[src/rtl/panel_input_conditioner.sv]
`timescale 1ns/1ps
`default_nettype none
// ============================================================================
//  Module   : panel_input_conditioner
//  Purpose  : Front end of the workout timer. Synchronises and debounces the
//             start/skip buttons into one-cycle pulses. Snapshots the profile
//             switches on every accepted start. Derives the 1 Hz FSM clock and
//             the ~2 kHz buzzer clock from the system clock.
//  Options  : SKIP_AUTOREPEAT_EN - when defined, a held skip button re-issues
//             skip_pulse every REP_CYCLES cycles after the previous pulse.
//  Revision : 1.0 - initial release
// ============================================================================
module panel_input_conditioner #(
  parameter int CLK_HZ     = 50_000_000,
  parameter int DEB_CYCLES = 1_000_000,
  parameter int REP_CYCLES = 25_000_000
) (
  input  logic       clk,
  input  logic       reset,
  input  logic       start_btn,
  input  logic       skip_btn,
  input  logic [7:0] P_sw,
  output logic       start_pulse,
  output logic       skip_pulse,
  output logic [7:0] P_out,
  output logic       clk_1hz,
  output logic       clk_2khz
);

  // Half periods of the derived clocks (cycles between successive edges).
  localparam int HALF_1HZ  = CLK_HZ / 2;
  localparam int HALF_2KHZ = CLK_HZ / 4000;

  // Counter widths. The "+1" keeps the width non-zero when a half period is 1.
  localparam int DEB_W = $clog2(DEB_CYCLES);
  localparam int D1_W  = $clog2(HALF_1HZ + 1);
  localparam int D2_W  = $clog2(HALF_2KHZ + 1);

  localparam logic [DEB_W-1:0] C_DEB_LAST  = DEB_W'(DEB_CYCLES - 1);
  localparam logic [D1_W-1:0]  C_DIV1_LAST = D1_W'(HALF_1HZ - 1);
  localparam logic [D2_W-1:0]  C_DIV2_LAST = D2_W'(HALF_2KHZ - 1);

  // Reject configurations for which the derived clocks or the debouncer
  // would be meaningless.
  if ((CLK_HZ < 4000) || ((CLK_HZ % 4000) != 0)) begin : g_bad_clk_hz
    $error("panel_input_conditioner: CLK_HZ must be a multiple of 4000 and >= 4000");
  end
  if (DEB_CYCLES < 2) begin : g_bad_deb_cycles
    $error("panel_input_conditioner: DEB_CYCLES must be >= 2");
  end
  if (REP_CYCLES < 2) begin : g_bad_rep_cycles
    $error("panel_input_conditioner: REP_CYCLES must be >= 2");
  end

  // --------------------------------------------------------------------------
  // Synchronisers: bit 0 = start, bit 1 = skip. The profile bus is not
  // coherence-protected because the switches are static while in use.
  // --------------------------------------------------------------------------
  logic [1:0] btn_meta_q, btn_meta_d;
  logic [1:0] btn_sync_q, btn_sync_d;
  logic [7:0] p_meta_q,   p_meta_d;
  logic [7:0] p_sync_q,   p_sync_d;

  // Two-flop synchroniser next-state for buttons and profile switches.
  always_comb begin
    btn_meta_d = {skip_btn, start_btn};
    btn_sync_d = btn_meta_q;
    p_meta_d   = P_sw;
    p_sync_d   = p_meta_q;
  end

  // Synchroniser registers.
  always_ff @(posedge clk or posedge reset) begin
    if (reset) begin
      btn_meta_q <= '0;
      btn_sync_q <= '0;
      p_meta_q   <= '0;
      p_sync_q   <= '0;
    end else begin
      btn_meta_q <= btn_meta_d;
      btn_sync_q <= btn_sync_d;
      p_meta_q   <= p_meta_d;
      p_sync_q   <= p_sync_d;
    end
  end

  // --------------------------------------------------------------------------
  // Debouncers: a level change is accepted only after the synchronised input
  // has disagreed with the stable level for DEB_CYCLES consecutive cycles.
  // w_rise/w_fall are high on the edge at which the stable level changes.
  // --------------------------------------------------------------------------
  logic [1:0] w_level;
  logic [1:0] w_rise;
  logic [1:0] w_fall;

  for (genvar gi = 0; gi < 2; gi++) begin : g_deb
    logic [DEB_W-1:0] cnt_q, cnt_d;
    logic             level_q, level_d;
    logic             accept;

    // Count consecutive disagreeing cycles; accept the new level at the limit.
    always_comb begin
      cnt_d   = cnt_q;
      level_d = level_q;
      accept  = 1'b0;
      if (btn_sync_q[gi] == level_q) begin
        cnt_d = '0;
      end else if (cnt_q == C_DEB_LAST) begin
        level_d = btn_sync_q[gi];
        cnt_d   = '0;
        accept  = 1'b1;
      end else begin
        cnt_d = cnt_q + DEB_W'(1);
      end
    end

    // Debouncer state registers.
    always_ff @(posedge clk or posedge reset) begin
      if (reset) begin
        cnt_q   <= '0;
        level_q <= 1'b0;
      end else begin
        cnt_q   <= cnt_d;
        level_q <= level_d;
      end
    end

    assign w_level[gi] = level_q;
    assign w_rise[gi]  = accept &  btn_sync_q[gi];
    assign w_fall[gi]  = accept & ~btn_sync_q[gi];
  end

  // --------------------------------------------------------------------------
  // Skip auto-repeat. The counter restarts at every skip pulse and is held at
  // zero while the debounced skip is low. A repeat point that coincides with
  // the release edge is suppressed, so a release never yields a pulse.
  // --------------------------------------------------------------------------
  logic w_rep_fire;

`ifdef SKIP_AUTOREPEAT_EN
  localparam int REP_W = $clog2(REP_CYCLES);
  localparam logic [REP_W-1:0] C_REP_LAST = REP_W'(REP_CYCLES - 1);

  logic [REP_W-1:0] rep_cnt_q, rep_cnt_d;

  // Measure the interval since the previous skip pulse while skip is held.
  always_comb begin
    rep_cnt_d  = rep_cnt_q;
    w_rep_fire = 1'b0;
    if (!w_level[1] || w_fall[1]) begin
      rep_cnt_d = '0;
    end else if (rep_cnt_q == C_REP_LAST) begin
      rep_cnt_d  = '0;
      w_rep_fire = 1'b1;
    end else begin
      rep_cnt_d = rep_cnt_q + REP_W'(1);
    end
  end

  // Repeat interval register.
  always_ff @(posedge clk or posedge reset) begin
    if (reset) begin
      rep_cnt_q <= '0;
    end else begin
      rep_cnt_q <= rep_cnt_d;
    end
  end
`else
  assign w_rep_fire = 1'b0;
`endif

  // --------------------------------------------------------------------------
  // Output pulses and profile snapshot. The profile is captured on the same
  // edge that raises start_pulse, so P_out is valid while the pulse is high.
  // --------------------------------------------------------------------------
  logic       start_pulse_q, start_pulse_d;
  logic       skip_pulse_q,  skip_pulse_d;
  logic [7:0] p_out_q,       p_out_d;

  // Pulses only on 0->1 of the stable level (plus skip repeats).
  always_comb begin
    start_pulse_d = w_rise[0];
    skip_pulse_d  = w_rise[1] | w_rep_fire;
    p_out_d       = w_rise[0] ? p_sync_q : p_out_q;
  end

  // Pulse and profile registers.
  always_ff @(posedge clk or posedge reset) begin
    if (reset) begin
      start_pulse_q <= 1'b0;
      skip_pulse_q  <= 1'b0;
      p_out_q       <= 8'h00;
    end else begin
      start_pulse_q <= start_pulse_d;
      skip_pulse_q  <= skip_pulse_d;
      p_out_q       <= p_out_d;
    end
  end

  // --------------------------------------------------------------------------
  // Clock dividers: each free-running counter wraps at HALF_x-1 and toggles
  // its output there, giving edges exactly HALF_x cycles apart.
  // --------------------------------------------------------------------------
  logic [D1_W-1:0] div1_cnt_q, div1_cnt_d;
  logic [D2_W-1:0] div2_cnt_q, div2_cnt_d;
  logic            clk_1hz_q,  clk_1hz_d;
  logic            clk_2khz_q, clk_2khz_d;

  // Divider next-state: count, wrap and toggle.
  always_comb begin
    div1_cnt_d = div1_cnt_q + D1_W'(1);
    clk_1hz_d  = clk_1hz_q;
    if (div1_cnt_q == C_DIV1_LAST) begin
      div1_cnt_d = '0;
      clk_1hz_d  = ~clk_1hz_q;
    end
    div2_cnt_d = div2_cnt_q + D2_W'(1);
    clk_2khz_d = clk_2khz_q;
    if (div2_cnt_q == C_DIV2_LAST) begin
      div2_cnt_d = '0;
      clk_2khz_d = ~clk_2khz_q;
    end
  end

  // Divider registers.
  always_ff @(posedge clk or posedge reset) begin
    if (reset) begin
      div1_cnt_q <= '0;
      div2_cnt_q <= '0;
      clk_1hz_q  <= 1'b0;
      clk_2khz_q <= 1'b0;
    end else begin
      div1_cnt_q <= div1_cnt_d;
      div2_cnt_q <= div2_cnt_d;
      clk_1hz_q  <= clk_1hz_d;
      clk_2khz_q <= clk_2khz_d;
    end
  end

  assign start_pulse = start_pulse_q;
  assign skip_pulse  = skip_pulse_q;
  assign P_out       = p_out_q;
  assign clk_1hz     = clk_1hz_q;
  assign clk_2khz    = clk_2khz_q;

endmodule
`default_nettype wire

[config.mk]
export PLATFORM = ihp-sg13g2
export DESIGN_NAME = panel_input_conditioner
export DESIGN_NICKNAME = d
export VERILOG_FILES = /design/src/rtl/panel_input_conditioner.sv
export SDC_FILE = /design/constraint.sdc
export NUM_CORES = 1
export LEC_CHECK = 0
export ABC_AREA = 1
export BUFFER_PORTS_ARGS = -buffer_cell sg13g2_buf_2
export CORE_MARGIN = 18
export CORE_UTILIZATION = 25
export DETAILED_ROUTE_END_ITERATION = 7
export PLACE_DENSITY = 0.41
export SLEW_MARGIN = 15
export SYNTH_ARGS = -nofsm -noshare
export SYNTH_HDL_FRONTEND = slang
export SYNTH_SLANG_ARGS = --single-unit
[constraint.sdc]
create_clock -name clk -period 5.73 [get_ports clk]
set_input_delay 0.2865 -clock clk [delete_from_list [all_inputs] [get_ports clk]]
set_output_delay 0.2865 -clock clk [all_outputs]
set_load 0.1 [all_outputs]
# Word level (Yosys, flattened, before mapping)
# Index checks and enable logic that the tools add are counted.
[op_classes]
n_reduce_logical = 2
bitwise = 6
mux = 10
eq_ne = 6
n_addsub = 4
[op_table]
columns = ["operator", "count"]
rows = [
  ["two-way mux 20 bit", 4],
  ["adder 20 x 1 -> 20 bit (second input constant)", 2],
  ["== test 20 bit (second input constant)", 2],
  ["adder 25 x 1 -> 25 bit (second input constant)", 1],
  ["== test 25 bit (second input constant)", 1],
  ["two-way mux 25 bit", 1],
  ["adder 14 x 1 -> 14 bit (second input constant)", 1],
  ["== test 14 bit (second input constant)", 1],
  ["two-way mux 14 bit", 1],
  ["two-way mux 1 bit", 4],
  ["inverter 1 bit", 4],
  ["AND reduction 2 bit", 2],
  ["bitwise AND 1 bit", 2],
  ["== test 1 bit", 2],
]
[word_totals]
out_inout_bits = 12
word_cells = 43
register_bits = 113
inputBits = 12

# Logic depth before layout (Yosys ltp)
# Gate-level depths: netlist of run 1.
[depth]
ltp_word = 4
depth_mapped = 16
depth_no_buf = 16

# Worst setup path before layout of run 1
# OpenSTA, ideal clock, no wires.
[synth_timing]
path_type = "flip-flop to flip-flop"
from = "reg div1_cnt_q[0]"
to = "reg div1_cnt_q[23]"
required_time_ns = 5.607
arrival_ns = 1.495
n_path_buf = 0
slack_ns = 4.113
setup_time_ns = 0.123
stages_incl_launch_ff = 15
path_cell_list = "dfrbpq_1 -> nand2_2 -> nor2b_2 -> nand2_2 -> nor2b_2 -> nand2_2 -> nor2_2 -> nand2_2 -> nor2_2 -> nand4_1 -> nor2_2 -> nand3_1 -> nor2_2 -> nand3_1 -> xnor2_1"
[synth_between]
elab_chain_cells = 2
elab_cells_between_ends = 3
classes_between = "add/sub (1); eq/ne (1); mux (1)"
[synth_lines]
columns = ["item", "line_no", "source"]
rows = [
  ["start: declaration", "204", "logic [D1_W-1:0] div1_cnt_q, div1_cnt_d;"],
  ["start signal: assignment", "233", "div1_cnt_q <= div1_cnt_d;"],
  ["adder 25 x 1 -> 25 bit / == test 25 bit (equally long branches)", "211, 213", ""],
  ["two-way mux 25 bit *", "213", "if (div1_cnt_q == C_DIV1_LAST) begin"],
  ["net div1_cnt_d[23]", "204", ""],
]
# Mark *: on every way through the listed nets, which the timed path passes. The rest lies on a longest branch.
# A chain may end at the register's enable or synchronous reset.

# Worst setup path after layout of run 1
# Same ends and word-level chain as after synthesis.

==> flow_metrics.tcl, run 1 <==
set metrics [dict create \
    yosysWarnings 1 \
    grt_pass1_vias 3523 \
    final.setup_skew_ps 5.71 \
    violations "max-fanout violations" \
    yosys.area.top_type "dfrbpq_1" \
    globalplace.congestion 0.450 \
    cp-end-kind "flip-flop" \
    grt_setup_unrepaired "false" \
    crit_required_ps 5970 \
    synth_seq_area_share 0.647 \
    arrival_ps 2150 \
    hpwl_mm 8.94 \
    cp_num_buf_inv 0 \
    path_cells "nand2_2 > nor2b_2 > nand2_2 > nor2b_2 > nand2_2 > nor2_2 > nand2_2 > nor2_2 > nand4_1 > nor2_2 > nand3_1 > nor2_2 > nand3_1 > xnor2_1" \
    n_antenna_cell 0 \
    grt_max_degree 17 \
    ys_seq_elements 113 \
    drc_errors 0 \
    pre_cts_ws_ps 3820 \
    vias_per_cell 5.72 \
    crit_start "div1_cnt_q[0]" \
    core_mm2 0.0334 \
    ys_top_cells_by_area "dfrbpq_1, nor2_1, nor3_1" \
    vdd_drop_max_mv 2.13 \
    slowest_delay_ps 210 \
    firstDrtPassIters 4 \
    worst_pin_slew_ps 767 \
    holdCritStartpoint "p_meta_q[2]" \
    r2r-start "div1_cnt_q[0]" \
    power_density_mw_per_mm2 211 \
    syn2layout_area_growth_pct 24.4 \
    place_area_mm2 0.00889 \
    synth_commonest_cells "dfrbpq_1, nor2_1, inv_1, nor3_1, nand2_1" \
    hp-class "flip-flop to flip-flop" \
    clk_pin_slew_worst_paths_ps 20 \
    syn_inst 456 \
    drtIter0Drc 122 \
    clk_latency_ps 360 \
    num_rows 48 \
    die_h_um 221 \
    clockBufferDepth 3 \
    portBuffers 23 \
    wl_per_cell_um 22.3 \
    pin_count 24 \
    avgSynthCellArea_um2 18.7 \
    stdcell_area_mm2 0.0106 \
    fin_ws_ps 3830 \
    tap_cells 0 \
    slew_viol_final 0 \
    setup_viol 0 \
    drv_fanout 1 \
    dieArea_mm2 0.0488 \
    relSlewSlack 0.694 \
    clockRootBuffer "buf_8" \
    totalWireLength_mm 12.7 \
    grt_pass1_wl_mm 21.3 \
    period_minus_slack_ps 1900 \
    drive_gt1_frac 0.163 \
    cp_slowest_cell "dfrbpq_1" \
    synth_top_area_frac 0.647 \
    p_leak_nw 1490 \
    status "complete, but fails checks" \
    hold_viol 0 \
    numCtsBuffers 49 \
    vias 3265 \
    path_delay_family "simple AND/OR/NAND/NOR gates" \
    layout.nets 570 \
    htreeDepth 5 \
    synth_nets 468 \
    finalSetupTns_ps 0 \
    max_freq_ghz 0.525 \
    fill_cells 2162 \
    antenna_found_initial 0 \
    finalPower_mw 2.25 \
    fp.dieW_um 221 \
    synth_cell_types 23 \
    grtUsageTotal 0.0378 \
    synth.most_common_cell "dfrbpq_1" \
    fin_crit_sh 0.332 \
    postRouteAntennaNets 0 \
    cts_setup_buffers 0 \
    final_util 0.318 \
    cts_tree "done" \
    start_kind "flip-flop" \
    cp_max_fo 4 \
    grt-ovfl-total 0 \
    crit_type "flip-flop to flip-flop" \
    clock_sinks 113 \
    start_util 0.256 \
    netlist_area_mm2 0.00855 \
    synth-main-ff-cell "dfrbpq_1" \
    drv_cap 0 \
]
==> worst register-to-register path, stage delays in order (launching register included) <==
cell      delay [ps]
dfrbpq_1         210
nand2_2           70
nor2b_2           80
nand2_2           70
nor2b_2           90
nand2_2           90
nor2_2           100
nand2_2           80
nor2_2            80
nand4_1          200
nor2_2           130
nand3_1          210
nor2_2           110
nand3_1          130
xnor2_1          120
==> logic make-up after synthesis <==
family,Yosys count,share of synthesized area
flops,113,0.647
mux,8,0.0170
xor+xnor,24,0.0407
compound gates,11,0.0117
buf+inv,69,0.0446
simple gates,231,0.239
==> metal layers <==
metal / up-vias / track usage / wire (um)
Metal5: - / 0 / 0
Metal4: 0 / 0 / 69
Metal3: 20 / 0.0634 / 5700
Metal2: 1457 / 0.0907 / 6950
Metal1: 1788 / - / -
==> placed cells by master (no fill, tap or decap) <==
cell           Yosys  final
dlygate4sd3_1      0     10
nand3b_1           1      1
dfrbpq_1         113    113
nor2b_1            8      8
nor2b_2            4      4
mux2_1             8      8
nand2_1           36     36
nor3_1            47     47
nor3_2             6      6
buf_2              0     23
nand2_2            7      7
buf_1              3     21
buf_16             0     16
o21ai_1            5      5
and3_1             3      3
buf_8              0     33
and2_1             1      1
nand3_1           17     17
nor4_1            11     11
nand4_1           12     12
nand2b_1           5      5
xnor2_1           15     15
nor2_1            69     69
xor2_1             9      9
inv_1             66     81
a21oi_1            6      6
nor2_2             4      4
==> sequential cells by signal, indices dropped and copies added, names as in the netlist, 2 cells and up <==
register	count
g_deb.level_q	2
P_out	8
div1_cnt_q	25
p_meta_q	8
btn_sync_q	2
g_deb.cnt_q	40
div2_cnt_q	14
p_sync_q	8
btn_meta_q	2
==> report_power, final <==
group | internal, mW | switching [mW] | total (mW)
sequential | 1.07 | 0.00230 | 1.07
clock | 0.833 | 0.319 | 1.15
combinational | 0.00944 | 0.0157 | 0.0252
==> final timing paths <==
kind | endpoint | cells after the start | slack [ps]
worst max-delay path | div1_cnt_q[23] | 14 | 3830
worst min-delay path | p_sync_q[2] | 0 | 190
worst max register to register | div1_cnt_q[23] | 14 | 3830
worst min register to register | p_sync_q[2] | 0 | 190
max in group asynchronous | g_deb[0].cnt_q[15] | 6 | 4540
min in group asynchronous | p_meta_q[4] | 2 | 250
==> per-stage QoR <==
step | std cells | hold WS (ps)
finish | 571 | 190
global route | 571 | 191
CTS | 570 | 13.8
detailed placement | 497 | 184
global placement | 497 | 185
floorplan | 456 | 184
==> layout make-up <==
type                    instances  area [um^2]  share of cell area
clock inverters                15         81.6             0.00768
inverters                      66          359              0.0338
clock buffers                  49         1500               0.141
multi-input cells             274         2630               0.247
repair buffers                 54          524              0.0493
flip-flops and latches        113         5540               0.520
==> what timing repair did <==
item                                   4_1_cts  5_1_grt
gates resized for setup                      0        0
endpoints found under the hold margin        9        1
hold buffers                                 9        1
(Power assumes the default switching activity.)
==> run 2: changes to the inputs <==
--- a/config.mk
+++ b/config.mk
@@ -10,7 +10,7 @@
 export CORE_MARGIN = 18
 export CORE_UTILIZATION = 25
 export DETAILED_ROUTE_END_ITERATION = 7
-export PLACE_DENSITY = 0.41
+export PLACE_DENSITY = 0.43
 export SLEW_MARGIN = 15
 export SYNTH_ARGS = -nofsm -noshare
 export SYNTH_HDL_FRONTEND = slang
==> constraint.sdc (replaced) <==
create_clock -name clk -period 1.61 [get_ports clk]
set_input_delay 0.0805 -clock clk [delete_from_list [all_inputs] [get_ports clk]]
set_output_delay 0.0805 -clock clk [all_outputs]
set_load 0.1 [all_outputs]
==> run 2 against run 1 <==
Compared with the run above:
- the flow still finishes with violations (max-fanout violations)
- via count up 6.6%
- global-route usage up 0.10 points
- first-iteration DRC count down 11%
- non-clock buffer count up 60
- critical endpoint is now g_deb[0].cnt_q[17]
- final cell count up 11%
- maximum frequency up 22%
- sequential power rose to 3.6 times the previous value
- design area up 4.9%
- critical path depth unchanged
- largest cell class unchanged
- register-to-register slack worse by 3800 ps
- utilization up 1.6 points
- total power rose to 3.6 times the previous value
==> flow_metrics.tcl, run 2 (same netlist as run 1, synthesis figures left out) <==
set metrics [dict create \
    cp-end-kind "flip-flop" \
    firstDrtPassIters 4 \
    routed.top_layer "Metal5" \
    start_util 0.256 \
    clk_latency_ps 380 \
    hpwl_mm 9.27 \
    start_kind "flip-flop" \
    max_freq_ghz 0.641 \
    clock_sinks 113 \
    status "complete, but fails checks" \
    setup_viol 0 \
    postRouteAntennaNets 0 \
    drc_errors 0 \
    n_antenna_cell 0 \
    period_minus_slack_ps 1560 \
    arrival_ps 1820 \
    crit_required_ps 1870 \
    slew_viol_final 0 \
    hp-class "primary input to flip-flop" \
    globalplace.congestion 0.454 \
    largest_register_ffs 40 \
    grt_pass1_wl_mm 22.0 \
    fill_cells 2155 \
    core_mm2 0.0334 \
    dieArea_mm2 0.0488 \
    layout.nets 630 \
    vias 3482 \
    drtIter0Drc 108 \
    max_flop_register "g_deb.cnt_q" \
    hold_viol 0 \
    wl_metal3_mm 6.04 \
    drv_cap 0 \
    die_h_um 221 \
    power_density_mw_per_mm2 718 \
    wl_metal4_um 144 \
    worst_pin_slew_ps 267 \
    grtUsageTotal 0.0388 \
    pin_count 24 \
    syn2layout_area_growth_pct 30.6 \
    wl_metal2_mm 6.99 \
    grt-ovfl-total 0 \
    grt_max_degree 17 \
    hold_slack_ps 175 \
    fin_crit_sh 0.969 \
    crit_type "flip-flop to flip-flop" \
    cts_tree "done" \
    portBuffers 23 \
    num_rows 48 \
    top_regs "g_deb.cnt_q: 40 flops, div1_cnt_q: 25 flops, div2_cnt_q: 14 flops" \
    clk_pin_slew_worst_paths_ps 20 \
    htreeDepth 5 \
    final_common_cell "dfrbpq_1" \
    tap_cells 0 \
    clockBufferDepth 3 \
    cp_max_fo 5 \
    numCtsBuffers 49 \
    violations "max-fanout violations" \
    finalSetupTns_ps 0 \
    antenna_found_initial 0 \
    fp.dieW_um 221 \
    drive_gt1_frac 0.184 \
    drv_fanout 1 \
    vdd_drop_max_mv 8.15 \
    final.setup_skew_ps 17.2 \
    vias_per_cell 5.52 \
    grt_setup_unrepaired "true" \
    grt_pass1_vias 3718 \
    wl_per_cell_um 20.9 \
    totalWireLength_mm 13.2 \
    clockRootBuffer "buf_8" \
    relSlewSlack 0.893 \
    p_leak_nw 1460 \
    final_cell_mix "dfrbpq_1, inv_1, buf_1" \
]
[run 2: cell count changes in the layout (fill, tap and decap cells not counted), sizes merged]
cell,delta
buf,+59
dlygate4sd3,+1
[run 2: repair_timing]
item,in CTS,in global routing
pin swaps,6,12
gates cloned,0,0
setup buffers,7,15
setup endpoints to repair,5,27
endpoints found under the hold margin,11,0
hold buffers,11,0
gates resized for setup,1,17
[run 2: routing by layer]
metal	up-vias	GRT usage
Metal1	1912	-
Metal2	1535	0.0918
Metal3	31	0.0660
Metal4	4	0
Metal5	-	0
[run 2: layout make-up]
class / instances / area, um^2 / share of cell area
Clock inverter: 15 / 81.6 / 0.00731
Sequential cell: 113 / 5540 / 0.497
Multi-Input combinational cell: 274 / 2690 / 0.241
Clock buffer: 49 / 1500 / 0.135
Inverter: 66 / 361 / 0.0323
Timing Repair Buffer: 114 / 983 / 0.0881
[run 2: worst max-delay path, cell delays in order, from the launching register on]
cell      delay [ps]
dfrbpq_2         190
nand2_2           60
nor2b_2           60
nand2_2           60
nor2b_2           70
nand2_2           70
nor2b_2           70
nand2_2           70
nor3_2           120
nand4_1          170
nor3_2           210
nand3b_1         150
buf_1             90
nand2b_1          40
nor2_1            30
[run 2: per-stage QoR]
stage	total power, mW	cells	utilization	instance area (um^2)	worst slack (ps)
4_1_cts	8.06	616	0.328	11000	0.0544
3_5_place_dp	3.92	534	0.274	9160	-26.8
3_3_place_gp	3.92	534	0.274	9160	17.0
6_report	8.01	631	0.334	11200	49.6
2_1_floorplan	3.88	456	-	8550	-7.32
5_1_grt	8.26	631	0.334	11200	-100
[run 2: final timing paths]
check | startpoint | endpoint | slack [ps] | cells after the start
max | g_deb[0].cnt_q[0] | g_deb[0].cnt_q[17] | 50 | 14
min | skip_btn | btn_meta_q[1] | 180 | 2
max reg2reg | g_deb[0].cnt_q[0] | g_deb[0].cnt_q[17] | 50 | 14
min reg2reg | p_meta_q[6] | p_sync_q[6] | 190 | 0
max in group asynchronous | reset | p_meta_q[4] | 710 | 5
min in group asynchronous | reset | div1_cnt_q[18] | 380 | 3
[run 2: power breakdown]
group          total [mW]  switching (mW)  internal [mW]
logic              0.0960          0.0582         0.0378
registers            3.81         0.00912           3.80
clock network        4.10            1.13           2.97
==> run 3: changes to the inputs <==
--- a/config.mk
+++ b/config.mk
@@ -5,7 +5,6 @@
 export SDC_FILE = /design/constraint.sdc
 export NUM_CORES = 1
 export LEC_CHECK = 0
-export ABC_AREA = 1
 export BUFFER_PORTS_ARGS = -buffer_cell sg13g2_buf_2
 export CORE_MARGIN = 18
 export CORE_UTILIZATION = 25
==> run 3 against run 2 <==
Compared with the run above:
- the flow still finishes with violations (max-fanout violations)
- total power hardly changed
- worst hold slack improved by 8.3 ps
- via count decreased by 10%
- synthesized area rose by 1.6%
- clock skew shrank 12 ps
- utilization decreased by 1.9 points
- sequential cell count unchanged
- sequential power about the same
- critical path type unchanged
- critical endpoint is now P_out[1]
- highest routed layer is now Metal4
==> flow_metrics.tcl, run 3 <==
set metrics [dict create \
    status "complete, but fails checks" \
    violations "max-fanout violations" \
    syn_inst 409 \
    layout.nets 530 \
    cts_tree "done" \
    synth_cell_types 28 \
    finalSetupTns_ps 0 \
    path_cells "and4_1 > and4_2 > nand4_1 > nor2_2 > mux2_1" \
    hp-class "primary input to flip-flop" \
    final_cell_mix "dfrbpq_1, nor2_1, xor2_1" \
    drtIter0Drc 81 \
    vdd_drop_max_mv 39.3 \
    vias_per_cell 5.89 \
    grt-ovfl-total 0 \
    synth_nets 421 \
    path_depth 5 \
    wl_per_cell_um 23.3 \
    crit_type "flip-flop to flip-flop" \
    cts_setup_buffers 0 \
    final_util 0.315 \
    n_antenna_cell 0 \
    wl_metal2_mm 6.78 \
    final.setup_skew_ps 5.69 \
    wl_metal4_um 64 \
    period_minus_slack_ps 1420 \
    drv_cap 0 \
    final_common_cell "dfrbpq_1" \
    grtUsageTotal 0.0359 \
    synth-main-ff-cell "dfrbpq_1" \
    drv_fanout 1 \
    portBuffers 23 \
    num_rows 49 \
    totalWireLength_mm 12.4 \
    fp.dieW_um 222 \
    start_kind "flip-flop" \
    relSlewSlack 0.855 \
    yosysWarnings 1 \
    globalplace.congestion 0.444 \
    synth.most_common_cell "dfrbpq_1" \
    avgSynthCellArea_um2 21.2 \
    hold_slack_ps 184 \
    synth_commonest_cells "dfrbpq_1, nor2_1, xor2_1, xnor2_1, nand4_1" \
    cp_slowest_cell "nor2_2" \
    synth_seq_area_share 0.637 \
    setup_viol 0 \
    top_regs "g_deb.cnt_q: 40 flops, div1_cnt_q: 25 flops, div2_cnt_q: 14 flops" \
    clk_pin_slew_worst_paths_ps 20 \
    worst_pin_slew_ps 363 \
    max_freq_ghz 0.704 \
    clk_latency_ps 360 \
    fin_crit_sh 0.882 \
    core_mm2 0.0344 \
    ys_top_cells_by_area "dfrbpq_1, xor2_1, xnor2_1" \
    ys_seq_elements 113 \
    p_leak_nw 1540 \
    pin_count 24 \
    clockBufferDepth 3 \
    firstDrtPassIters 4 \
    max_flop_register "g_deb.cnt_q" \
    yosys.area.top_type "dfrbpq_1" \
    die_h_um 222 \
    crit_required_ps 1850 \
    slew_viol_final 0 \
    largest_register_ffs 40 \
    netlist_area_mm2 0.00869 \
    cts_resized 0 \
    htreeDepth 5 \
    synth_top_area_frac 0.637 \
    power_density_mw_per_mm2 739 \
    postRouteAntennaNets 0 \
    hold_depth 2 \
    grt_pass1_vias 3364 \
    dieArea_mm2 0.0495 \
    hold_viol 0 \
    grt_setup_unrepaired "false" \
    path_delay_family "simple AND/OR/NAND/NOR gates" \
    numCtsBuffers 49 \
    syn2layout_area_growth_pct 24.7 \
    vias 3129 \
    grt_pass1_wl_mm 20.5 \
    slowest_delay_ps 250 \
    clockRootBuffer "buf_8" \
    grt_max_degree 17 \
    r2r_cells 5 \
    cts_hold_buf 11 \
    drive_gt1_frac 0.149 \
    drc_errors 0 \
    cp_max_fo 8 \
    wl_metal3_mm 5.50 \
    cp-end-kind "flip-flop" \
    clock_sinks 113 \
    antenna_found_initial 0 \
    cp_num_buf_inv 0 \
    hpwl_mm 8.43 \
    start_util 0.252 \
    tap_cells 0 \
    arrival_ps 1660 \
]
==> run 3: final timing paths <==
| kind | from | end | slack [ps] |
|---|---|---|---|
| setup / recovery | g_deb[0].cnt_q[1] | P_out[1] | 190 |
| hold / removal | P_sw[5] | p_meta_q[5] | 180 |
| setup reg to reg | g_deb[0].cnt_q[1] | P_out[1] | 190 |
| hold reg to reg | p_meta_q[4] | p_sync_q[4] | 190 |
| max in group asynchronous | reset | start_pulse | 740 |
| min in group asynchronous | reset | g_deb[1].cnt_q[17] | 360 |
==> run 3: layout make-up <==
cell class / instances / area [um^2]
clock buffer: 49 / 1500
clock inverter: 15 / 81.6
fill: 2237 / 23600
inverter: 16 / 88.9
multi-input combinational: 275 / 3020
sequential: 113 / 5540
timing repair buffer: 63 / 599
==> run 3: worst reg2reg max path: cells and delay by family (launching register included) <==
kind / cells / stage delay, ps
simple gates: 4 / 870
mux: 1 / 220
flops: 1 / 210
==> run 3: logic make-up after synthesis <==
kind of cell,share of synthesized area
AND/OR/NAND/NOR,0.196
flip-flops,0.637
XOR/XNOR,0.127
buffers and inverters,0.0146
multiplexers,0.0188
AO/OA/AOI/OAI,0.00627
==> run 3: layer usage <==
layer	vias to the layer above	global-route usage	share of wire
Metal2	1394	0.0870	0.55
Metal4	0	0	0.0052
Metal5	-	0	0
Metal1	1712	-	-
Metal3	23	0.0593	0.45
==> run 3: report_power, final <==
group / internal, mW / total, mW / switching (mW)
Clock: 2.96 / 4.10 / 1.13
Sequential: 3.81 / 3.82 / 0.0127
Combinational: 0.0373 / 0.0933 / 0.0560
==> run 3: through the flow <==
| stage | worst slack, ps | total power, mW | area (um^2) | std cells |
|---|---|---|---|---|
| 2_1_floorplan | 283 | 3.89 | 8690 | 409 |
| 3_3_place_gp | 198 | 3.92 | 9070 | 456 |
| 3_5_place_dp | 168 | 3.93 | 9070 | 456 |
| 4_1_cts | 168 | 8.07 | 10800 | 531 |
| 5_1_grt | 61.2 | 8.25 | 10800 | 531 |
| 6_report | 190 | 8.01 | 10800 | 531 |
